===== src/rtl/counter_pkg.sv =====
// Shared direction/mode encodings for the counter and future timer blocks.
package counter_pkg;

  localparam logic DIR_UP    = 1'b1;
  localparam logic DIR_DOWN  = 1'b0;
  localparam logic MODE_WRAP = 1'b0;
  localparam logic MODE_SAT  = 1'b1;

endpackage


===== src/rtl/counter_prescaler.sv =====
// Clock-enable prescaler: tick fires every div+1 enabled cycles; clear restarts the period.
module counter_prescaler
  import counter_pkg::*;
#(
  parameter int PRESC_W = 4
) (
  input  logic               clk,
  input  logic               rst,
  input  logic               enable,
  input  logic               clear,
  input  logic [PRESC_W-1:0] div,
  output logic               tick
);

  logic [PRESC_W-1:0] pcnt_q;
  logic [PRESC_W-1:0] pcnt_d;

  // A shrunk div leaves pcnt above it; the increment then overflows back to 0.
  assign tick = enable && !clear && (pcnt_q == div);

  always_comb begin
    pcnt_d = pcnt_q;
    if (clear) begin
      pcnt_d = '0;
    end else if (enable) begin
      if (pcnt_q == div) pcnt_d = '0;
      else               pcnt_d = pcnt_q + 1'b1;
    end
  end

  always_ff @(posedge clk or posedge rst) begin
    if (rst) pcnt_q <= '0;
    else     pcnt_q <= pcnt_d;
  end

endmodule


===== src/rtl/updown_counter.sv =====
// Up/down modulo counter with load, wrap/saturate, prescaler and terminal-count pulse.
// Optional compare output enabled by defining UPDOWN_COUNTER_MATCH_EN.
module updown_counter
  import counter_pkg::*;
#(
  parameter int          WIDTH   = 8,
  parameter int unsigned MAX     = (2 ** WIDTH) - 1,
  parameter int          PRESC_W = 4
) (
  input  logic               clk,
  input  logic               rst,
  input  logic               enable,
  input  logic               dir,
  input  logic               sat,
  input  logic [PRESC_W-1:0] presc_div,
  input  logic               load,
  input  logic [WIDTH-1:0]   load_val,
  input  logic [WIDTH-1:0]   cmp_val,
  output logic [WIDTH-1:0]   out,
  output logic               tc,
  output logic               match
);

  localparam logic [WIDTH-1:0] MAX_V = WIDTH'(MAX);

  logic [WIDTH-1:0] out_q, out_d;
  logic             tc_q, tc_d;
  logic             step;
  logic             at_bound;

  function automatic logic [WIDTH-1:0] clamp_load(input logic [WIDTH-1:0] v);
    return (v > MAX_V) ? MAX_V : v;
  endfunction

  // Bounds are checked before the arithmetic so a non-power-of-two MAX wraps correctly.
  function automatic logic [WIDTH-1:0] next_count(input logic [WIDTH-1:0] cur,
                                                  input logic up, input logic mode);
    logic [WIDTH-1:0] nxt;
    if (up == DIR_UP) begin
      if (cur < MAX_V)            nxt = cur + 1'b1;
      else if (mode == MODE_SAT)  nxt = MAX_V;
      else                        nxt = '0;
    end else begin
      if (cur > '0)               nxt = cur - 1'b1;
      else if (mode == MODE_SAT)  nxt = '0;
      else                        nxt = MAX_V;
    end
    return nxt;
  endfunction

  counter_prescaler #(
    .PRESC_W (PRESC_W)
  ) u_presc (
    .clk    (clk),
    .rst    (rst),
    .enable (enable),
    .clear  (load),
    .div    (presc_div),
    .tick   (step)
  );

  assign at_bound = (dir == DIR_UP) ? (out_q == MAX_V) : (out_q == '0);

  always_comb begin
    out_d = out_q;
    tc_d  = 1'b0;
    if (load) begin
      out_d = clamp_load(load_val);
    end else if (step) begin
      out_d = next_count(out_q, dir, sat);
      tc_d  = at_bound;
    end
  end

  always_ff @(posedge clk or posedge rst) begin
    if (rst) begin
      out_q <= '0;
      tc_q  <= 1'b0;
    end else begin
      out_q <= out_d;
      tc_q  <= tc_d;
    end
  end

  assign out = out_q;
  assign tc  = tc_q;

`ifdef UPDOWN_COUNTER_MATCH_EN
  assign match = (out_q == cmp_val);
`else
  logic unused_cmp;
  assign unused_cmp = ^cmp_val;
  assign match      = 1'b0;
`endif

endmodule


===== config.mk =====
export PLATFORM = ihp-sg13g2
export DESIGN_NAME = updown_counter
export DESIGN_NICKNAME = d
export VERILOG_FILES = /design/src/rtl/counter_pkg.sv /design/src/rtl/counter_prescaler.sv /design/src/rtl/updown_counter.sv
export SDC_FILE = /design/constraint.sdc
export NUM_CORES = 1
export LEC_CHECK = 0
export BUFFER_PORTS_ARGS = -buffer_cell sg13g2_buf_2
export CORE_AREA = 24 24 87 90
export DETAILED_ROUTE_END_ITERATION = 8
export DIE_AREA = 0 0 111 114
export PLACE_DENSITY_LB_ADDON = 0.3
export SETUP_SLACK_MARGIN = 0.3
export SLEW_MARGIN = 20
export SYNTH_ARGS = -nofsm -noshare
export SYNTH_HDL_FRONTEND = slang
export SYNTH_SLANG_ARGS = --single-unit
export TNS_END_PERCENT = 100

===== constraint.sdc =====
create_clock -name clk -period 1.9 [get_ports clk]
set_clock_uncertainty 0.15 [all_clocks]
set_input_delay 0.475 -clock clk [delete_from_list [all_inputs] [get_ports clk]]
set_output_delay 0.475 -clock clk [all_outputs]
set_load 0.05 [all_outputs]

==> results of run 1 <==
[worst min-delay path: stages (launching register included)]
cell      delay (ps)
dfrbpq_1         210
a22oi_1           80
nor2_1            40
[kinds of logic after synthesis]
logic type | synth area share
mux | 0.00903
compound gates | 0.213
xor+xnor | 0.0361
other cells | 0.00361
flops | 0.317
simple gates | 0.307
buf+inv | 0.114
[Yosys cell counts, types with 4 or more instances]
| cell type | instances | area share |
|---|---|---|
| nand4_1 | 6 | 0.033 |
| nand3_1 | 5 | 0.023 |
| nor2_1 | 7 | 0.025 |
| a22oi_1 | 8 | 0.043 |
| xor2_1 | 4 | 0.029 |
| and2_1 | 6 | 0.027 |
| nand3b_1 | 4 | 0.025 |
| buf_1 | 6 | 0.022 |
| a21oi_1 | 13 | 0.059 |
| nor3_1 | 7 | 0.032 |
| inv_1 | 14 | 0.038 |
| nand2_1 | 12 | 0.043 |
| dfrbpq_1 | 13 | 0.32 |
| o21ai_1 | 17 | 0.077 |
[layout by cell type (no fill, tap or decap), drive strengths merged]
master and instances:
a21o 2, a21oi 13, a221oi 3, a22oi 8, and2 6, and3 3, and4 2, buf 41
dfrbpq 13, inv 15, mux2 1, nand2 13, nand2b 2, nand3 5, nand3b 4, nand4 6
nor2 7, nor2b 3, nor3 7, nor4 3, o21ai 17, or2 1, or3 1, tielo 1
xnor2 1, xor2 4
[final timing paths]
kind | from | to | slack, ps | cells past startpoint
setup / recovery | presc_div[0] | out[1] | 420 | 6
hold / removal | u_presc.pcnt_q[3] | u_presc.pcnt_q[3] | 210 | 2
setup reg to reg | out[1] | out[7] | 480 | 6
hold reg to reg | u_presc.pcnt_q[3] | u_presc.pcnt_q[3] | 210 | 2
max in group asynchronous | rst | out[7] | 840 | 3
min in group asynchronous | rst | u_presc.pcnt_q[3] | 470 | 2
[registers in the layout (all words and copies together), names as in the netlist]
name,cells
out,8
tc,1
u_presc.pcnt_q,4
[cell type report]
type	instances	share of cell area
flip-flops and latches	13	0.288
multi-input cells	112	0.514
tie cells	1	0.00328
inverters	14	0.0345
clock buffers	3	0.0123
repair buffers	38	0.146
clock inverters	1	0.00246
[power groups by stage]
stage / Sequential, mW / Clock (mW) / Combinational, mW
finish: 0.403 / 0.0839 / 0.153
floorplan: 0.428 / 0 / 0.0944
global route: 0.405 / 0.0967 / 0.169
detailed placement: 0.410 / 0 / 0.153
global placement: 0.409 / 0 / 0.149
CTS: 0.403 / 0.0856 / 0.153
[routing by layer]
layer   up-vias  part of all wire
Metal1      607                 -
Metal2      490              0.58
Metal3       33              0.38
Metal4        0             0.035
Metal5        -                 0
[stage by stage]
| step | hold WS [ps] | cells | instance area (um2) | setup WS (ps) | utilization |
|---|---|---|---|---|---|
| global route | 237 | 182 | 2210 | 310 | 0.582 |
| finish | 211 | 182 | 2210 | 422 | 0.582 |
| global placement | 175 | 178 | 2180 | 264 | 0.573 |
| detailed placement | 192 | 178 | 2180 | 241 | 0.573 |
| floorplan | 160 | 152 | 2010 | 357 | - |
| CTS | 211 | 182 | 2210 | 422 | 0.582 |
==> metrics.yaml, run 1 <==
synthesis:
  syn_inst: 152
  synth_nets: 178
  yosysSeqAreaShare: 0.317
  synth_seq_cells: 13
  synth_ff_type: "dfrbpq_1"
  ys_types: 32
  postSynthAreaPerCell_um2: 13.2
  netlist_area_um2: 2010
  yosysWarnings: 1
grt:
  metal4_usage: 0.00231
  grt_pass1_wl_um: 6860
  grtUsagemetal3: 0.0608
  busiest_layer: "Metal2"
  grt.total_usage: 0.0478
  grt_max_degree: 9
  first_global_vias: 1122
  grt.overflow.total: 0
  antenna_found_initial: 0
  metal2_usage: 0.140
clock_network:
  cts_hold_buf: 0
  clk_pin_slew_worst_paths_ps: 70
  cts_setup_buffers: 0
  cts_sinks: 13
  cts_tree: "built"
  cts-root-buf: "buf_2"
  cts_inserted_buffers: 3
  cts_resized: 0
  htree_levels: 1
  clockBufferDepth: 2
  clk_latency_ps: 170
critical_path:
  path_buf_inv: 1
  crit_type: "input port to register"
  crit_arrival_ps: 1370
  cp-start-kind: "input port"
  worstPathRequired_ps: 1790
  crit_chain: "buf_2, xor2_1, nor4_2, and2_1, nand4_1, a22oi_1"
  worstPathMaxFanout: 8
  cp_slowest_cell: "and2_1"
  crit_family: "simple AND/OR/NAND/NOR gates"
  setup.worst_path.end_class: "register"
  critPathMaxStageDelay_ps: 250
layout:
  fill_cells: 234
  drive_gt1_frac: 0.176
  finalNetCount: 209
  multi_input_area_um2: 1140
  area_growth_syn_to_layout_pct: 10.1
  ff_latch_area_um2: 637
  diodes: 0
drt:
  wl_per_cell_um: 23.1
  drt-initial-drc-count: 123
  drcViolationCount: 0
  drt.antenna.violating_nets: 0
  drtPass1Iterations: 4
  dr_total_vias: 1130
  drt-metal2-wl_um: 2450
  wirelength_um: 4200
  route.metal3.wl_um: 1600
  vias_per_cell: 6.21
  metal4_length_um: 147
job:
  drv_cap: 0
pwr:
  p_per_area_nw_per_um2: 289
  p_leak_nw: 105
  power_frac_comb: 0.239
  seqPwrFrac: 0.630
  switching_power_mw: 0.165
  fin_total_pwr_mw: 0.640
  power_frac_clock: 0.131
  power_switching_share: 0.258
  intPower_mw: 0.474
  ir_drop_v: 0.000641
floorplanning:
  dieArea_um2: 12700
  core-area_um2: 3800
  dieHeight_um: 114
  taps: 0
  dieWidth_um: 111
  pin_count: 36
  num_rows: 16
  start_util: 0.528
sta:
  period_share: 0.778
  setup_viol: 0
  hold_violations: 0
  tns_ps: 0
  drv_fanout: 0
  slew_violations: 0
  max_freq_mhz: 677
  max_slew_margin: 0.911
  rsz0062_at_grt: "no"
  finalCriticalPeriod_ps: 1480
  worst_slew_pin_slew_ps: 222
status:
  status: "finished clean"
placed_design:
  place_congestion: 0.522
  port_buffers: 26
  dp_hpwl_um: 3550
worst_hold_path:
  hp-class: "register to register"
Note: power is estimated with default switching activity, not from simulation.
==> run 2, diff against run 1 <==
clock period = 1.5 ns   (was 1.9 ns; I/O delays follow)
==> metrics.yaml, run 2 (same netlist as run 1, synthesis figures left out) <==
floorplanning:
  core-area_um2: 3800  # unchanged
  num_rows: 16  # unchanged
  pin_count: 36  # unchanged
  dieHeight_um: 114  # unchanged
  dieArea_um2: 12700  # unchanged
  taps: 0  # unchanged
  start_util: 0.528  # unchanged
  dieWidth_um: 111  # unchanged
critical_path:
  path_buf_inv: 3  # +2
  crit_type: "input port to register"
  crit_chain: "buf_16, xor2_1, nor4_2, buf_1, nand2_2, buf_8, nor4_2, a22oi_1"
  cpMostUsedCell: "nor4_2"
  crit_arrival_ps: 1250  # -120 ps
  worstPathMaxFanout: 8  # unchanged
  critPathMaxStageDelay_ps: 220  # -30 ps
  cp-start-kind: "input port"
  worstPathRequired_ps: 1410  # -380 ps
  cp_slowest_cell: "nor4_2"
  setup.worst_path.end_class: "register"
  crit_family: "simple AND/OR/NAND/NOR gates"
status:
  status: "finished clean"
grt:
  grt.total_usage: 0.0502  # +0.00238
  first_global_vias: 1147  # +2.2%
  antenna_found_initial: 0  # unchanged
  grt_max_degree: 9  # unchanged
  grt.overflow.total: 0  # unchanged
  grt_pass1_wl_um: 7190  # +4.7%
pwr:
  fin_total_pwr_mw: 0.888  # +39%
  ir_drop_v: 0.00179  # +180%
  p_per_area_nw_per_um2: 340  # +18%
  p_leak_nw: 94.2  # -10%
layout:
  area_growth_syn_to_layout_pct: 30.1
  finalNetCount: 227  # +8.6%
  layout.cells.non_filler: 200  # +9.9%
  diodes: 0  # unchanged
  fill_cells: 183  # -22%
  drive_gt1_frac: 0.315  # +0.139
  layout_common_cells: "buf_2, buf_1, o21ai_1"
  largest_reg_flops: 8  # unchanged
  layout_commonest_cell: "buf_2"
  ff_latch_area_um2: 655  # +2.8%
  finish.utilization: 0.687  # +0.105
  multi_input_area_um2: 1180  # +4.3%
sta:
  drv_fanout: 0  # unchanged
  setup_viol: 0  # unchanged
  period_share: 0.892
  worst_slew_pin_slew_ps: 202  # -20.2 ps
  hold_violations: 0  # unchanged
  max_freq_mhz: 747
  rsz0062_at_grt: "yes"
  slew_violations: 0  # unchanged
  finalCriticalPeriod_ps: 1340
  max_slew_margin: 0.920  # +0.00806
drt:
  drtPass1Iterations: 4  # unchanged
  wl_per_cell_um: 24.1  # +4.5%
  drt-metal2-wl_um: 2760  # +13%
  drcViolationCount: 0  # unchanged
  route.metal3.wl_um: 1840  # +15%
  dr_total_vias: 1264  # +12%
  drt.antenna.violating_nets: 0  # unchanged
  drt-initial-drc-count: 136  # +11%
  wirelength_um: 4820  # +15%
  vias_per_cell: 6.32  # +1.8%
  metal4_length_um: 191  # +30%
placed_design:
  dp_hpwl_um: 3640  # +2.8%
  port_buffers: 26  # unchanged
  dp_cells: 181  # +1.7%
  place_congestion: 0.512  # -1.9%
clock_network:
  cts_sinks: 13  # unchanged
  clk_latency_ps: 180  # about the same
  cts_hold_buf: 0  # unchanged
  htree_levels: 1  # unchanged
  cts_inserted_buffers: 3  # unchanged
  clockBufferDepth: 2  # unchanged
  clk_pin_slew_worst_paths_ps: 80  # about the same
  cts-root-buf: "buf_2"
  cts_tree: "built"
job:
  drv_cap: 0  # unchanged
worst_hold_path:
  hp-class: "input port to register"
run 2: cell count changes in the layout (fill, tap and decap cells not counted), moves of 2 or more:
| cell | change |
|---|---|
| buf_4 | +3 |
| dfrbpq_2 | +10 |
| buf_1 | +7 |
| and2_1 | -2 |
| a21oi_1 | -3 |
| and2_2 | +2 |
| nor3_2 | +3 |
| nor3_1 | -3 |
| buf_8 | +9 |
| dfrbpq_1 | -10 |
| buf_2 | -2 |
| a21oi_2 | +3 |
run 2: worst min-delay path, stage by stage:
cell and delay (ps):
buf_2 60, nand2_1 40, o21ai_1 40
run 2: final cells by class:
type | count | area share
multi-input combinational | 112 | 0.453
timing repair buffer | 56 | 0.251
sequential | 13 | 0.251
inverter | 14 | 0.0292
clock buffer | 3 | 0.0104
tie | 1 | 0.00278
clock inverter | 1 | 0.00208
run 2: report_power, final:
group          total, mW  internal, mW  switching [mW]
Sequential         0.517         0.494          0.0234
Combinational      0.255         0.118           0.138
Clock              0.116        0.0423          0.0731
run 2: through the flow:
step	hold slack (ps)	worst slack (ps)	instance area [um2]	TNS, ps
CTS	209	214	2440	0
global placement	191	6.29	2210	0
detailed placement	195	-41.9	2210	-122
floorplan	160	82.9	2010	0
global route	199	132	2610	0
finish	212	162	2610	0
run 2: worst paths after layout:
| kind | slack, ps | to | cells after the start | from |
|---|---|---|---|---|
| worst max-delay path | 160 | out[7] | 8 | presc_div[0] |
| worst min-delay path | 210 | out[3] | 3 | load_val[3] |
| worst max register to register | 200 | out[7] | 7 | u_presc.pcnt_q[0] |
| worst min register to register | 220 | u_presc.pcnt_q[1] | 2 | u_presc.pcnt_q[1] |
| max in group asynchronous | 620 | out[6] | 3 | rst |
| min in group asynchronous | 370 | u_presc.pcnt_q[0] | 2 | rst |
run 2: timing repair:
action,in CTS,in global routing
setup buffers,6,9
gates resized for setup,33,14
hold endpoints to repair,0,0
cloned,0,0
pin swaps,11,8
endpoints found under the setup margin,18,19
run 2: metal layers:
layer / global-route usage / part of all wire
Metal5: 0 / 0.0044
Metal4: 0 / 0.040
Metal3: 0.0676 / 0.38
Metal2: 0.144 / 0.57
==> run 3, diff against run 2 <==
clock period = 1.7 ns   (was 1.5 ns; I/O delays follow)
==> metrics.yaml, run 3 (same netlist as run 1, synthesis figures left out) <==
grt:
  grt_max_degree: 9  # unchanged
  grt_pass1_wl_um: 6750  # -6.0%
  grt.total_usage: 0.0477  # -0.00247
  antenna_found_initial: 0  # unchanged
  first_global_vias: 1077  # -6.1%
  metal4_usage: 0  # unchanged
  busiest_layer: "Metal2"
  grt.overflow.total: 0  # unchanged
  metal2_usage: 0.132  # -0.0120
  grtUsagemetal3: 0.0679  # +0.000284
placed_design:
  dp_cells: 178  # -1.7%
  dp_hpwl_um: 3560  # -2.3%
  port_buffers: 26  # unchanged
  place_congestion: 0.512  # about the same
floorplanning:
  start_util: 0.528  # unchanged
  pin_count: 36  # unchanged
  taps: 0  # unchanged
  dieWidth_um: 111  # unchanged
  num_rows: 16  # unchanged
  dieHeight_um: 114  # unchanged
  dieArea_um2: 12700  # unchanged
  core-area_um2: 3800  # unchanged
drt:
  drt-initial-drc-count: 113  # -17%
  drtPass1Iterations: 4  # unchanged
  drcViolationCount: 0  # unchanged
  vias_per_cell: 6.35  # +0.47%
  wl_per_cell_um: 23.9  # -0.82%
  wirelength_um: 4450  # -7.8%
  dr_total_vias: 1181  # -6.6%
  drt.antenna.violating_nets: 0  # unchanged
layout:
  diodes: 0  # unchanged
  layout_common_cells: "buf_2, o21ai_1, inv_1"
  area_growth_syn_to_layout_pct: 12.7
  drive_gt1_frac: 0.210  # -0.105
  finalNetCount: 213  # -6.2%
  layout_commonest_cell: "buf_2"
  largest_reg_flops: 8  # unchanged
  layout.cells.non_filler: 186  # -7.0%
critical_path:
  worstPathRequired_ps: 1600  # +190 ps
  rrSetupSlack_ps: 370  # +170 ps
  worstPathMaxFanout: 6  # -2
  crit_chain: "buf_2, xor2_1, nor4_2, nand2_2, buf_1, o21ai_1, a22oi_1"
  crit_type: "input port to register"
  critPathMaxStageDelay_ps: 220  # about the same
  cp-start-kind: "input port"
  cp_slowest_cell: "nor4_2"
  crit_arrival_ps: 1240  # about the same
  setup.worst_path.end_class: "register"
clock_network:
  cts_sinks: 13  # unchanged
  clk_latency_ps: 180  # about the same
  clockBufferDepth: 2  # unchanged
  cts_inserted_buffers: 3  # unchanged
  htree_levels: 1  # unchanged
  cts_tree: "built"
  clk_pin_slew_worst_paths_ps: 80  # about the same
  cts-root-buf: "buf_2"
worst_hold_path:
  hp-class: "register to register"
pwr:
  p_per_area_nw_per_um2: 322  # -5.2%
  ir_drop_v: 0.00169  # -5.6%
  fin_total_pwr_mw: 0.729  # -18%
  p_leak_nw: 102  # +8.9%
sta:
  slew_violations: 0  # unchanged
  drv_fanout: 0  # unchanged
  max_freq_mhz: 750
  setup_viol: 0  # unchanged
  period_share: 0.785
  tns_ps: 0  # unchanged
  max_slew_margin: 0.914  # -0.00594
  finalCriticalPeriod_ps: 1330
  hold_violations: 0  # unchanged
  rsz0062_at_grt: "no"
  worst_slew_pin_slew_ps: 217  # +14.9 ps
job:
  drv_cap: 0  # unchanged
status:
  status: "finished clean"
run 3: cell types whose count changed in the layout (fill, tap and decap cells not counted), sizes merged:
cell / before / now
buf: 59 / 45
run 3: area by class of cell:
class,count,area [um2]
multi-input combinational,112,1150
inverter,14,76.2
clock buffer,3,27.2
sequential,13,639
timing repair buffer,42,363
clock inverter,1,5.44
tie,1,7.26
fill,236,1540
run 3: where the power goes:
group          switching (mW)  total (mW)  internal, mW
clock                  0.0645       0.102        0.0374
sequential             0.0193       0.449         0.430
combinational           0.112       0.179        0.0661
total                   0.196       0.729         0.533
run 3: worst max-delay path, delay by kind of cell:
kind | cells | cell delay [ps]
simple gates | 2 | 380
buf+inv | 2 | 170
compound gates | 2 | 150
xor+xnor | 1 | 100
run 3: routing by layer:
metal / routed length, um / vias to the layer above
Metal5: 0 / -
Metal3: 1830 / 43
Metal1: - / 611
Metal2: 2420 / 527
Metal4: 189 / 0
run 3: path summary, 6_finish.rpt:
kind,startpoint,endpoint,depth (start not counted)
worst max-delay path,presc_div[0],out[4],7
worst min-delay path,u_presc.pcnt_q[2],u_presc.pcnt_q[2],2
min in group asynchronous,rst,out[4],2
max in group asynchronous,rst,u_presc.pcnt_q[0],3
worst max register to register,out[3],out[6],6
worst min register to register,u_presc.pcnt_q[2],u_presc.pcnt_q[2],2
run 3: repair_timing:
item                       CTS  global route
hold buffers                 0             0
setup buffers                0             4
gates resized for setup      0             6
setup endpoints to repair    0             9
run 3: stage by stage:
step                 util  cell area [um2]  setup WS (ps)  hold slack [ps]
floorplan               -             2010            233              160
global placement    0.574             2180            138              182
detailed placement  0.574             2180            125              182
CTS                 0.583             2220            317              205
global route        0.595             2260            304              227
finish              0.595             2260            366              204
